## config.mk

```make
export PLATFORM = asap7
export DESIGN_NAME = instr_loader
export DESIGN_NICKNAME = d
export VERILOG_FILES = /design/src/rtl/cpu_pkg.sv /design/src/rtl/opcode_legal.sv /design/src/rtl/instr_loader.sv
export SDC_FILE = /design/constraint.sdc
export NUM_CORES = 1
export LEC_CHECK = 0
export BUFFER_PORTS_ARGS = -buffer_cell BUFx4_ASAP7_75t_R
export CAP_MARGIN = 10
export CELL_PAD_IN_SITES_DETAIL_PLACEMENT = 1
export CELL_PAD_IN_SITES_GLOBAL_PLACEMENT = 2
export CORE_MARGIN = 2.5
export CORE_UTILIZATION = 29
export CORNER = TC
export CTS_CLUSTER_SIZE = 40
export DETAILED_ROUTE_END_ITERATION = 8
export PLACE_DENSITY = 0.79
export SYNTH_ARGS = -nofsm -noshare
export SYNTH_HDL_FRONTEND = slang
export SYNTH_SLANG_ARGS = --single-unit
```

## constraint.sdc

```tcl
# times in ps, capacitances in fF
create_clock -name clk -period 745 [get_ports clk]
set_input_delay 37.25 -clock clk [delete_from_list [all_inputs] [get_ports clk]]
set_output_delay 37.25 -clock clk [all_outputs]
set_load 5 [all_outputs]
```

## src/rtl/cpu_pkg.sv

```systemverilog
// Shared CPU definitions: implemented opcodes and the program-loader state encoding.
package cpu_pkg;

  localparam int unsigned OPCODE_W = 6;
  localparam int unsigned WORD_W   = 32;
  localparam int unsigned BYTE_W   = 8;
  localparam int unsigned HDR_W    = 16;

  localparam logic [OPCODE_W-1:0] OP_RTYPE = 6'b000000;
  localparam logic [OPCODE_W-1:0] OP_ADDI  = 6'b001000;
  localparam logic [OPCODE_W-1:0] OP_ANDI  = 6'b001100;
  localparam logic [OPCODE_W-1:0] OP_XORI  = 6'b001110;
  localparam logic [OPCODE_W-1:0] OP_SLTIU = 6'b001011;
  localparam logic [OPCODE_W-1:0] OP_LW    = 6'b100011;
  localparam logic [OPCODE_W-1:0] OP_SW    = 6'b101011;
  localparam logic [OPCODE_W-1:0] OP_BEQ   = 6'b000100;
  localparam logic [OPCODE_W-1:0] OP_BNE   = 6'b000101;
  localparam logic [OPCODE_W-1:0] OP_J     = 6'b000010;
  localparam logic [OPCODE_W-1:0] OP_JAL   = 6'b000011;

  typedef enum logic [2:0] {
    LD_IDLE,
    LD_HDR_HI,
    LD_HDR_LO,
    LD_DATA,
    LD_WRITE,
    LD_DONE
  } loader_state_t;

endpackage

```

## src/rtl/opcode_legal.sv

```systemverilog
// Flags whether a 6-bit opcode is one the CPU controller implements.
module opcode_legal
  import cpu_pkg::*;
(
  input  logic [OPCODE_W-1:0] opcode,
  output logic                legal_c
);

  always_comb begin
    legal_c = 1'b0;
    case (opcode)
      OP_RTYPE, OP_ADDI, OP_ANDI, OP_XORI, OP_SLTIU,
      OP_LW, OP_SW, OP_BEQ, OP_BNE, OP_J, OP_JAL: legal_c = 1'b1;
      default:                                    legal_c = 1'b0;
    endcase
  end

endmodule

```

## src/rtl/instr_loader.sv

```systemverilog
// Byte-stream program loader: assembles big-endian words from a host link and
// writes them into instruction memory from word 0, holding the CPU meanwhile.
module instr_loader
  import cpu_pkg::*;
#(
  parameter int unsigned ADDR_W = 8
) (
  input  logic                clk,
  input  logic                rst,
  input  logic                start,
  input  logic                in_valid,
  input  logic [BYTE_W-1:0]   in_data,
  output logic                in_ready,
  output logic                im_we,
  output logic [ADDR_W-1:0]   im_addr,
  output logic [WORD_W-1:0]   im_wdata,
  output logic                cpu_hold,
  output logic                busy,
  output logic                done,
  output logic                err_len,
  output logic                err_illegal,
  output logic [ADDR_W:0]     word_count
);

  localparam int unsigned CAPACITY = 1 << ADDR_W;
  localparam int unsigned CNT_W    = ADDR_W + 1;

  loader_state_t     state;
  loader_state_t     state_nxt_c;
  logic [HDR_W-1:0]  n_words;
  logic [1:0]        byte_idx;

  logic              xfer_c;
  logic [HDR_W-1:0]  hdr_full_c;
  logic              hdr_too_big_c;
  logic              last_word_c;
  logic              op_legal_c;

  assign xfer_c        = in_valid && in_ready;
  assign hdr_full_c    = {n_words[HDR_W-1:BYTE_W], in_data};
  assign hdr_too_big_c = 32'(hdr_full_c) > CAPACITY;
  // word_count has not yet been bumped while in WRITE, hence the +1
  assign last_word_c   = (32'(word_count) + 32'd1) == 32'(n_words);

  opcode_legal u_opcode_legal (
    .opcode  (im_wdata[WORD_W-1 -: OPCODE_W]),
    .legal_c (op_legal_c)
  );

  // Next-state decode
  always_comb begin
    state_nxt_c = state;
    case (state)
      LD_IDLE, LD_DONE: begin
        if (start) state_nxt_c = LD_HDR_HI;
      end
      LD_HDR_HI: begin
        if (xfer_c) state_nxt_c = LD_HDR_LO;
      end
      LD_HDR_LO: begin
        if (xfer_c) begin
          if (hdr_full_c == '0 || hdr_too_big_c) state_nxt_c = LD_DONE;
          else                                   state_nxt_c = LD_DATA;
        end
      end
      LD_DATA: begin
        if (xfer_c && byte_idx == 2'd3) state_nxt_c = LD_WRITE;
      end
      LD_WRITE: begin
        state_nxt_c = last_word_c ? LD_DONE : LD_DATA;
      end
      default: state_nxt_c = LD_IDLE;
    endcase
  end

  // State, datapath and registered status outputs
  always_ff @(posedge clk) begin
    if (rst) begin
      state       <= LD_IDLE;
      n_words     <= '0;
      byte_idx    <= '0;
      in_ready    <= 1'b0;
      im_we       <= 1'b0;
      im_addr     <= '0;
      im_wdata    <= '0;
      cpu_hold    <= 1'b0;
      busy        <= 1'b0;
      done        <= 1'b0;
      err_len     <= 1'b0;
      err_illegal <= 1'b0;
      word_count  <= '0;
    end else begin
      state    <= state_nxt_c;
      in_ready <= (state_nxt_c == LD_HDR_HI) || (state_nxt_c == LD_HDR_LO) ||
                  (state_nxt_c == LD_DATA);
      im_we    <= (state_nxt_c == LD_WRITE);
      cpu_hold <= (state_nxt_c != LD_IDLE) && (state_nxt_c != LD_DONE);
      busy     <= (state_nxt_c != LD_IDLE) && (state_nxt_c != LD_DONE);
      done     <= (state_nxt_c == LD_DONE);

      case (state)
        LD_IDLE, LD_DONE: begin
          if (start) begin
            err_len     <= 1'b0;
            err_illegal <= 1'b0;
            word_count  <= '0;
            im_addr     <= '0;
            byte_idx    <= '0;
            n_words     <= '0;
          end
        end
        LD_HDR_HI: begin
          if (xfer_c) n_words[HDR_W-1:BYTE_W] <= in_data;
        end
        LD_HDR_LO: begin
          if (xfer_c) begin
            n_words[BYTE_W-1:0] <= in_data;
            byte_idx            <= '0;
            if (hdr_too_big_c) err_len <= 1'b1;
          end
        end
        LD_DATA: begin
          if (xfer_c) begin
            im_wdata <= {im_wdata[WORD_W-BYTE_W-1:0], in_data};
            byte_idx <= byte_idx + 2'd1;
          end
        end
        LD_WRITE: begin
          word_count <= word_count + CNT_W'(1);
          im_addr    <= im_addr + ADDR_W'(1);
          // Illegal words are still written; the flag only reports them
          if (!op_legal_c) err_illegal <= 1'b1;
        end
        default: ;
      endcase
    end
  end

endmodule
```

==> results.sh, run 1 <==
export IMPL_cp_depth=4
export IMPL_period_needed_ps=466
export IMPL_cts_root_buf="BUFx4"
export IMPL_htree_levels=3
export IMPL_clkTransAtPathRegs_ps=26
export IMPL_start_util_pct=29.5
export IMPL_dieHeight_um=19.0
export IMPL_worstSetupPathType="register to register"
export IMPL_setup_tns_ps=0
export IMPL_io_buffers=67
export IMPL_antenna_cells=0
export IMPL_ys_types=37
export IMPL_cp_arrival_ps=526
export IMPL_r2r_end="im_wdata[0]"
export IMPL_core_area_um2=192
export IMPL_grt_overflow=0
export IMPL_syn_num_nets=465
export IMPL_synthFlopType="DFFHQNx1"
export IMPL_drc_errors=0
export IMPL_cp_end_kind="register"
export IMPL_power_density_mw_per_mm2=3720
export IMPL_maxCapViolCount=0
export IMPL_timing_slew_headroom_pct=26.3
export IMPL_cp_max_fo=34
export IMPL_place_inst=591
export IMPL_cts_buffers=9
export IMPL_critPathCapture="im_wdata[0]"
export IMPL_wl_um=1360
export IMPL_cts_tree="built"
export IMPL_cts_max_path_buffers=2
export IMPL_synthesis_area_um2=56.6
export IMPL_status="finished, final reports clean"
export IMPL_synth_area_leaders="DFFHQNx1 39%, OA211x2 8.2%, AO21x1 7.4%"
export IMPL_drt_iter0_markers=114
export IMPL_crit_buf_inv=1
export IMPL_yosys_warnings=1
export IMPL_grt_usage_pct=4.51
export IMPL_grt_max_degree=49
export IMPL_stdcell_count=610
export IMPL_ff2ff_path_depth=4
export IMPL_area_sequential_um2=22.2
export IMPL_yosys_register_bits=76
export IMPL_fmax_mhz=2150
export IMPL_clk_latency_ps=65
export IMPL_nets=515
export IMPL_gp_congestion=0.522
export IMPL_rrSetupSlack_ps=279
export IMPL_rows=51
export IMPL_die_area_um2=360
export IMPL_slowest_stage="NAND2x1"
export IMPL_grt_pass1_wl_um=2090
export IMPL_path_cells="INVx1 > AND3x1 > NAND2x1 > OA211x2"
export IMPL_die_w_um=19.0
export IMPL_synth_cells=453
export IMPL_rsz0062_at_grt="false"
export IMPL_p_leak_nw=69.7
export IMPL_yosys_top_cells_count="76 x DFFHQNx1, 72 x INVx1, 48 x AO21x1"
export IMPL_hp_class="input pin to register"
export IMPL_ant_nets=0
export IMPL_ys_async_sr_fraction_pct=0
export IMPL_routed_via_count=4104
export IMPL_final_util_pct=34.6
export IMPL_drt_pass1_iter_count=4
export IMPL_ys_seq_area_share_pct=39.1
export IMPL_drive_gt1_share_pct=34.3
export IMPL_r2r_start="state[0]"
export IMPL_critPathLaunch="state[0]"
export IMPL_critPathRequiredTime_ps=805
export IMPL_hold_violations=0
export IMPL_max_stage_delay_ps=135
export IMPL_syn_area_per_cell_um2=0.125
export IMPL_critPathTopFamily="simple AND/OR/NAND/NOR gates"
export IMPL_setup_violations=0
export IMPL_synth_top_area_cell="DFFHQNx1"
export IMPL_fillers=1127
export IMPL_drv_slew=0
export IMPL_wl_per_cell_um=2.23
export IMPL_hpwlAfterDp_um=1020
export IMPL_vdd_ir_drop_max_mv=0.988
export IMPL_synth_top_area_share_pct=39.1
export IMPL_multi_input_area_um2=28.8
export IMPL_clock_skew_ps=4.34
export IMPL_cts_sinks=76
export IMPL_area_growth_pct=17.3
export IMPL_grt_pass1_vias=3955
export IMPL_start_kind="register"
export IMPL_io_pins=68
export IMPL_yosysMostFrequentCell="DFFHQNx1"
export IMPL_cts_setup_buffers=0
export IMPL_tightest_slew_ps=236
export IMPL_routed_via_density=6.73
export IMPL_fin_crit_sh_pct=62.6
[layout by cell type (no fill, tap or decap), types with 4 or more instances in the layout]
cell,n
DFFHQNx1,76
BUFx4,76
INVx1,72
AO21x1,48
OA211x2,40
OR3x1,27
NOR2x1,25
AND3x1,19
OA21x2,18
AOI21x1,14
NAND2x1,13
OAI21x1,10
AND2x2,7
AOI22x1,7
OR4x1,6
OR2x2,6
XNOR2x2,6
BUFx2,4
[where the power goes]
group | switching [mW] | internal (mW)
combinational | 0.0150 | 0.00898
clock | 0.0455 | 0.0541
sequential | 0.00145 | 0.122
[worst min-delay path, stage by stage]
cell and delay (ps):
BUFx4 25, AOI22x1 11, NOR2x1 9
[what timing repair did]
action	CTS	global route
hold endpoints to repair	1	2
gates resized for setup	0	0
hold buffers	1	2
[worst min path at each step]
stage,from,to,slack (ps),depth (start not counted)
4_1_cts,in_data[2],n_words[2],0.6,3
5_1_grt,in_data[6],n_words[6],0.5,3
3_5_place_dp,err_illegal,err_illegal,55,1
3_3_place_gp,err_illegal,err_illegal,54,1
6_report,in_data[7],n_words[7],4,3
2_1_floorplan,in_data[0],n_words[0],42,2
[routing by layer]
layer	vias up	GRT usage [%]	routed length (um)
M2	2268	8.90	533
M6	0	0	0
M5	0	1.86	58
M4	61	1.21	62
M7	-	0	0
M1	1641	-	-
M3	134	9.75	704
[kinds of logic (layout without fill, tap and decap cells)]
group	after synthesis	after routing	share of synthesized area, %
AO/OA/AOI/OAI	148	148	28.7
AND/OR/NAND/NOR	114	114	18.9
buffers and inverters	104	159	10.1
flip-flops	76	76	39.1
XOR/XNOR	11	11	3.17
[state kept, by name, summed over array words and instances (netlist names), 2 cells and up]
register and flops:
im_addr 8, word_count 9, n_words 16, state 3
im_wdata 32, byte_idx 2
[area by class of cell]
type	instances	area share, %
timing repair buffer	71	10.8
inverter	72	4.74
clock inverter	3	0.395
sequential	76	33.4
tap	102	4.48
clock buffer	13	2.99
multi-input combinational	273	43.3
[per-stage QoR]
step / setup slack (ps) / total power, mW / hold slack [ps] / cell area [um2]
6_report: 279 / 0.247 / 4.04 / 66.4
5_1_grt: 253 / 0.254 / 0.499 / 66.4
4_1_cts: 278 / 0.249 / 0.632 / 66.3
3_5_place_dp: 284 / 0.153 / 54.8 / 64.0
3_3_place_gp: 292 / 0.153 / 53.9 / 64.0
2_1_floorplan: 433 / 0.148 / 42.4 / 56.6
Note: power is estimated with default switching activity, not from simulation.
==> inputs of run 2 (changes only) <==
- ABC_AREA: unset -> 1
- clock period: 745 -> 480 ps (I/O delays scaled with it)
==> run 2 against run 1 <==
Cell area increased by 1.3%. Flip-flop and latch count stayed put. Die area shrank 1.0%. Synthesized cell count down 0.22%. Hold slack improved by 0.085 ps. Total power grew 87%. Largest power group unchanged. Highest routed layer unchanged.
==> results.sh, run 2 <==
export IMPL_tightest_slew_ps=241
export IMPL_status="finished, final reports clean"
export IMPL_yosys_warnings=1
export IMPL_setup_slack_ps=134
export IMPL_dieHeight_um=18.9
export IMPL_drt_pass1_iter_count=3
export IMPL_synthFlopType="DFFHQNx1"
export IMPL_period_needed_ps=346
export IMPL_ant_nets=0
export IMPL_cp_arrival_ps=396
export IMPL_ys_seq_area_share_pct=39.7
export IMPL_htree_levels=3
export IMPL_cts_tree="built"
export IMPL_io_buffers=67
export IMPL_yosys_top_cells_count="89 x INVx1, 76 x DFFHQNx1, 71 x OA21x2"
export IMPL_wl_per_cell_um=2.10
export IMPL_cts_buffers=9
export IMPL_synth_simple_area_share_pct=17.9
export IMPL_drt_iter0_markers=76
export IMPL_grt_usage_pct=4.54
export IMPL_power_density_mw_per_mm2=6870
export IMPL_routed_via_density=6.31
export IMPL_drc_errors=0
export IMPL_fmax_mhz=2890
export IMPL_vdd_ir_drop_max_mv=1.44
export IMPL_hp_class="input pin to register"
export IMPL_hold_violations=0
export IMPL_p_leak_nw=70.6
export IMPL_postCtsResizedCells=0
export IMPL_timing_slew_headroom_pct=24.6
export IMPL_rows=50
export IMPL_dp_slack_ps=132
export IMPL_top_regs="im_wdata (32), n_words (16), word_count (9)"
export IMPL_wl_um=1320
export IMPL_synth_fa_ha_area_share_pct=0
export IMPL_cts_root_buf="BUFx4"
export IMPL_maxCapViolCount=0
export IMPL_gp_congestion=0.531
export IMPL_area_growth_pct=20.5
export IMPL_routed_via_count=3958
export IMPL_cp_max_fo=6
export IMPL_clk_latency_ps=64
export IMPL_synth_comb_area_leader="compound AO/OA/AOI/OAI gates"
export IMPL_synth_cells=452
export IMPL_largest_reg_flops=32
export IMPL_cts_sinks=76
export IMPL_top_register="im_wdata"
export IMPL_die_w_um=18.9
export IMPL_synth_xor_area_share_pct=3.79
export IMPL_hpwlAfterDp_um=983
export IMPL_die_area_um2=356
export IMPL_grt_overflow=0
export IMPL_nets=534
export IMPL_path_cells="NOR2x2 > NAND2x2 > NOR3x1 > XOR2x2 > NOR2x1 > NAND3x1 > NOR2x1 > AOI21x1 > NAND2x2 > AOI21x1"
export IMPL_final_common_cell="INVx1"
export IMPL_setup_violations=0
export IMPL_yosys_register_bits=76
export IMPL_drv_slew=0
export IMPL_cp_end_kind="register"
export IMPL_yosysMostFrequentCell="INVx1"
export IMPL_ys_types=28
export IMPL_drive_gt1_share_pct=44.4
export IMPL_core_area_um2=187
export IMPL_grt_max_degree=71
export IMPL_synthesis_area_um2=55.8
export IMPL_ys_async_sr_fraction_pct=0
export IMPL_setup_tns_ps=0
export IMPL_slowest_stage="DFFHQNx1"
export IMPL_final_util_pct=36.1
export IMPL_clock_skew_ps=4.21
export IMPL_synth_compound_area_share_pct=28.6
export IMPL_critPathRequiredTime_ps=530
export IMPL_grt_pass1_vias=3957
export IMPL_clkTransAtPathRegs_ps=24
export IMPL_rsz0062_at_grt="false"
export IMPL_synth_area_leaders="DFFHQNx1 40%, OA21x2 13%, INVx1 7.0%"
export IMPL_syn_area_per_cell_um2=0.124
export IMPL_synth_top_area_cell="DFFHQNx1"
export IMPL_max_stage_delay_ps=77
export IMPL_mostFrequentLayoutCells="88 x INVx1, 76 x DFFHQNx1, 76 x BUFx4"
export IMPL_critPathTopFamily="simple AND/OR/NAND/NOR gates"
export IMPL_synth_top_area_share_pct=39.7
export IMPL_start_util_pct=29.9
export IMPL_worstSetupPathType="register to register"
export IMPL_fin_crit_sh_pct=72.1
export IMPL_antenna_cells=0
export IMPL_start_kind="register"
export IMPL_io_pins=68
export IMPL_syn_num_nets=464
export IMPL_cts_max_path_buffers=2
export IMPL_grt_pass1_wl_um=2090
export IMPL_crit_buf_inv=0
-- run 2: cell types whose count changed after synthesis, sizes merged, moves of 8 or more --
cell and delta:
OA211 -17, OA21 +53, AO21 -21, BUF -13
AND3 -12, NAND2 +10, XNOR2 -8, XOR2 +10
OR3 -20, AND2 +13, NAND3 +8, INV +22
-- run 2: cells by family (layout without fill, tap and decap cells) --
group                     Yosys count  after routing
AOI/OAI and AO/OA                 151            151
buffers and inverters             113            188
and+or+nand+nor                    99             99
DFF                                76             76
xor gates and xnor gates           13             13
-- run 2: final cells by class --
cell class / count / area [um2]
multi-input cells: 263 / 28.1
repair buffers: 78 / 7.65
well taps: 100 / 2.92
inverters: 94 / 4.21
flip-flops and latches: 76 / 22.2
fillers: 1089 / 119
clock buffers: 15 / 2.17
clock inverters: 1 / 0.0729
-- run 2: worst paths after layout --
| kind | start | to | slack (ps) | depth (start not counted) |
|---|---|---|---|---|
| worst min register to register | byte_idx[1] | byte_idx[1] | 64 | 2 |
| worst max-delay path | word_count[0] | busy | 134 | 10 |
| worst max register to register | word_count[0] | busy | 134 | 10 |
| worst min-delay path | start | state[2] | 4 | 4 |
-- run 2: repair_timing --
| action | CTS | global route |
|---|---|---|
| hold endpoints to repair | 12 | 0 |
| hold buffers | 10 | 0 |
| setup buffers | 0 | 0 |
-- run 2: power by group --
group          total, mW  switching [mW]  internal, mW
logic             0.0969          0.0523        0.0445
registers          0.210         0.00656         0.203
clock network      0.155          0.0680        0.0875
-- run 2: metal layers --
layer  global-route usage (%)  wire (um)  vias to the layer above
M1                          -          -                     1611
M2                       9.40        540                     2158
M3                       9.43        665                      133
M4                       1.10         51                       56
M5                       2.03         59                        0
M6                          0          0                        0
M7                          0          0                        -
-- run 2: stage by stage --
stage                     power [mW]  hold WS [ps]  instances  cell area, um2
final                          0.462          4.13        627            67.3
after global routing           0.477          1.96        627            67.3
after CTS                      0.465          1.20        627            67.3
after detailed placement       0.314          50.9        601            64.3
after global placement         0.313          50.7        601            64.3
after floorplan                0.298          34.8        452            55.8
-- run 2: worst min-delay path: stages --
cell	delay, ps
BUFx4	22
OAI22x1	10
AOI21x1	15
AOI21x1	11
==> inputs of run 3 (changes only) <==
- clock period: 480 -> 360 ps (I/O delays scaled with it)
==> run 3 against run 2 <==
Critical path depth unchanged. Sequential power up 33%. Hold slack worse by 0.83 ps. Cell count up 2.4%. Flip-flop and latch count unchanged. Cell area up 1.6%.
==> results.sh, run 3 (synthesized netlist as in run 2, its figures left out) <==
export IMPL_nets=549
export IMPL_clkTransAtPathRegs_ps=24
export IMPL_top_register="im_wdata"
export IMPL_ant_nets=0
export IMPL_multi_input_area_um2=28.1
export IMPL_status="finished, final reports clean"
export IMPL_drt_iter0_markers=70
export IMPL_wl_per_cell_um=1.99
export IMPL_cts_tree="built"
export IMPL_drv_slew=0
export IMPL_tightest_slew_ps=140
export IMPL_io_buffers=67
export IMPL_grt_max_degree=40
export IMPL_fin_hold_ws_ps=3.29
export IMPL_setup_violations=0
export IMPL_stdcell_count=642
export IMPL_period_needed_ps=325
export IMPL_cts_root_buf="BUFx4"
export IMPL_cp_end_kind="register"
export IMPL_routed_via_count=4023
export IMPL_postCtsHoldBufs=13
export IMPL_start_kind="register"
export IMPL_vdd_ir_drop_max_mv=2.08
export IMPL_area_growth_pct=22.5
export IMPL_drive_gt1_share_pct=45.9
export IMPL_cts_setup_buffers=0
export IMPL_setup_tns_ps=0
export IMPL_hpwlAfterDp_um=989
export IMPL_area_sequential_um2=22.2
export IMPL_final_common_cell="INVx1"
export IMPL_postCtsResizedCells=0
export IMPL_grt_pass1_vias=3942
export IMPL_max_stage_delay_ps=70
export IMPL_core_area_um2=187
export IMPL_rows=50
export IMPL_grt_usage_pct=4.37
export IMPL_gp_congestion=0.529
export IMPL_clock_skew_ps=3.88
export IMPL_cp_max_fo=6
export IMPL_io_pins=68
export IMPL_cts_buffers=9
export IMPL_cts_sinks=76
export IMPL_timing_slew_headroom_pct=56.3
export IMPL_path_cells="NOR2x2 > NAND2x2 > NOR3x1 > XOR2x2 > NOR2x1 > NAND3x1 > NOR2x1 > AOI21x1 > NAND2x2 > AOI21x1"
export IMPL_drt_pass1_iter_count=3
export IMPL_critPathRequiredTime_ps=411
export IMPL_power_density_mw_per_mm2=8870
export IMPL_antenna_cells=0
export IMPL_mostFrequentLayoutCells="88 x INVx1, 76 x DFFHQNx1, 76 x BUFx4"
export IMPL_cts_max_path_buffers=2
export IMPL_clk_latency_ps=64
export IMPL_drc_errors=0
export IMPL_fin_crit_sh_pct=90.3
export IMPL_dieHeight_um=18.9
export IMPL_hp_class="input pin to register"
export IMPL_die_area_um2=356
export IMPL_hold_violations=0
export IMPL_routed_via_density=6.27
export IMPL_start_util_pct=29.9
export IMPL_slowest_stage="DFFHQNx1"
export IMPL_maxCapViolCount=0
export IMPL_p_leak_nw=72.1
export IMPL_grt_overflow=0
export IMPL_place_inst=608
export IMPL_htree_levels=3
export IMPL_critPathTopFamily="simple AND/OR/NAND/NOR gates"
export IMPL_rsz0062_at_grt="false"
export IMPL_grt_pass1_wl_um=2020
export IMPL_crit_buf_inv=0
export IMPL_fillers=1125
export IMPL_wl_um=1280
export IMPL_largest_reg_flops=32
export IMPL_cp_arrival_ps=376
export IMPL_top_regs="im_wdata (32), n_words (16), word_count (9)"
export IMPL_fmax_mhz=3080
export IMPL_worstSetupPathType="register to register"
export IMPL_die_w_um=18.9
-- run 3: cell types whose count changed in the layout (fill, tap and decap cells not counted), sizes merged --
| cell | previous run | this run |
|---|---|---|
| BUF | 93 | 108 |
-- run 3: final cells by class --
type / count / share of cell area (%)
clock buffers: 15 / 2.96
repair buffers: 93 / 13.0
inverters: 94 / 6.16
well taps: 100 / 4.26
multi-input cells: 263 / 41.1
flip-flops and latches: 76 / 32.4
clock inverters: 1 / 0.107
-- run 3: power by group --
group / internal [mW] / switching [mW] / leakage, nW / total, mW
Sequential: 0.271 / 0.00835 / 16.8 / 0.279
Clock: 0.105 / 0.0895 / 2.72 / 0.195
Combinational: 0.0619 / 0.0705 / 52.6 / 0.132
-- run 3: worst register-to-register path: cells and delay by family, from the launching register on --
family	cells	stage delay, ps
flip-flops	1	70
AND/OR/NAND/NOR	7	160
XOR/XNOR	1	39
AO/OA/AOI/OAI	2	43
-- run 3: path summary, 6_finish.rpt --
| kind | depth (start not counted) | endpoint | slack (ps) | startpoint |
|---|---|---|---|---|
| worst max register to register | 10 | busy | 35 | word_count[1] |
| worst min-delay path | 3 | im_wdata[4] | 3 | in_data[4] |
| worst max-delay path | 10 | busy | 35 | word_count[1] |
| worst min register to register | 2 | byte_idx[1] | 63 | byte_idx[1] |
-- run 3: per-stage QoR --
| stage | instance area, um2 | utilization (%) | worst slack (ps) | power, mW |
|---|---|---|---|---|
| after floorplan | 55.8 | - | 35.1 | 0.397 |
| final | 68.4 | 36.6 | 34.9 | 0.607 |
| after detailed placement | 65.0 | 34.8 | 33.1 | 0.421 |
| after global placement | 65.0 | 34.8 | 37.8 | 0.419 |
| after CTS | 68.0 | 36.5 | 32.9 | 0.610 |
| after global routing | 68.4 | 36.6 | 21.6 | 0.625 |
-- run 3: metal layers --
metal	vias up	wire [um]	GRT usage, %
M2	2207	537	9.43
M7	-	0	0
M4	54	46	0.930
M3	123	647	8.99
M1	1639	-	-
M5	0	49	1.79
M6	0	0	0
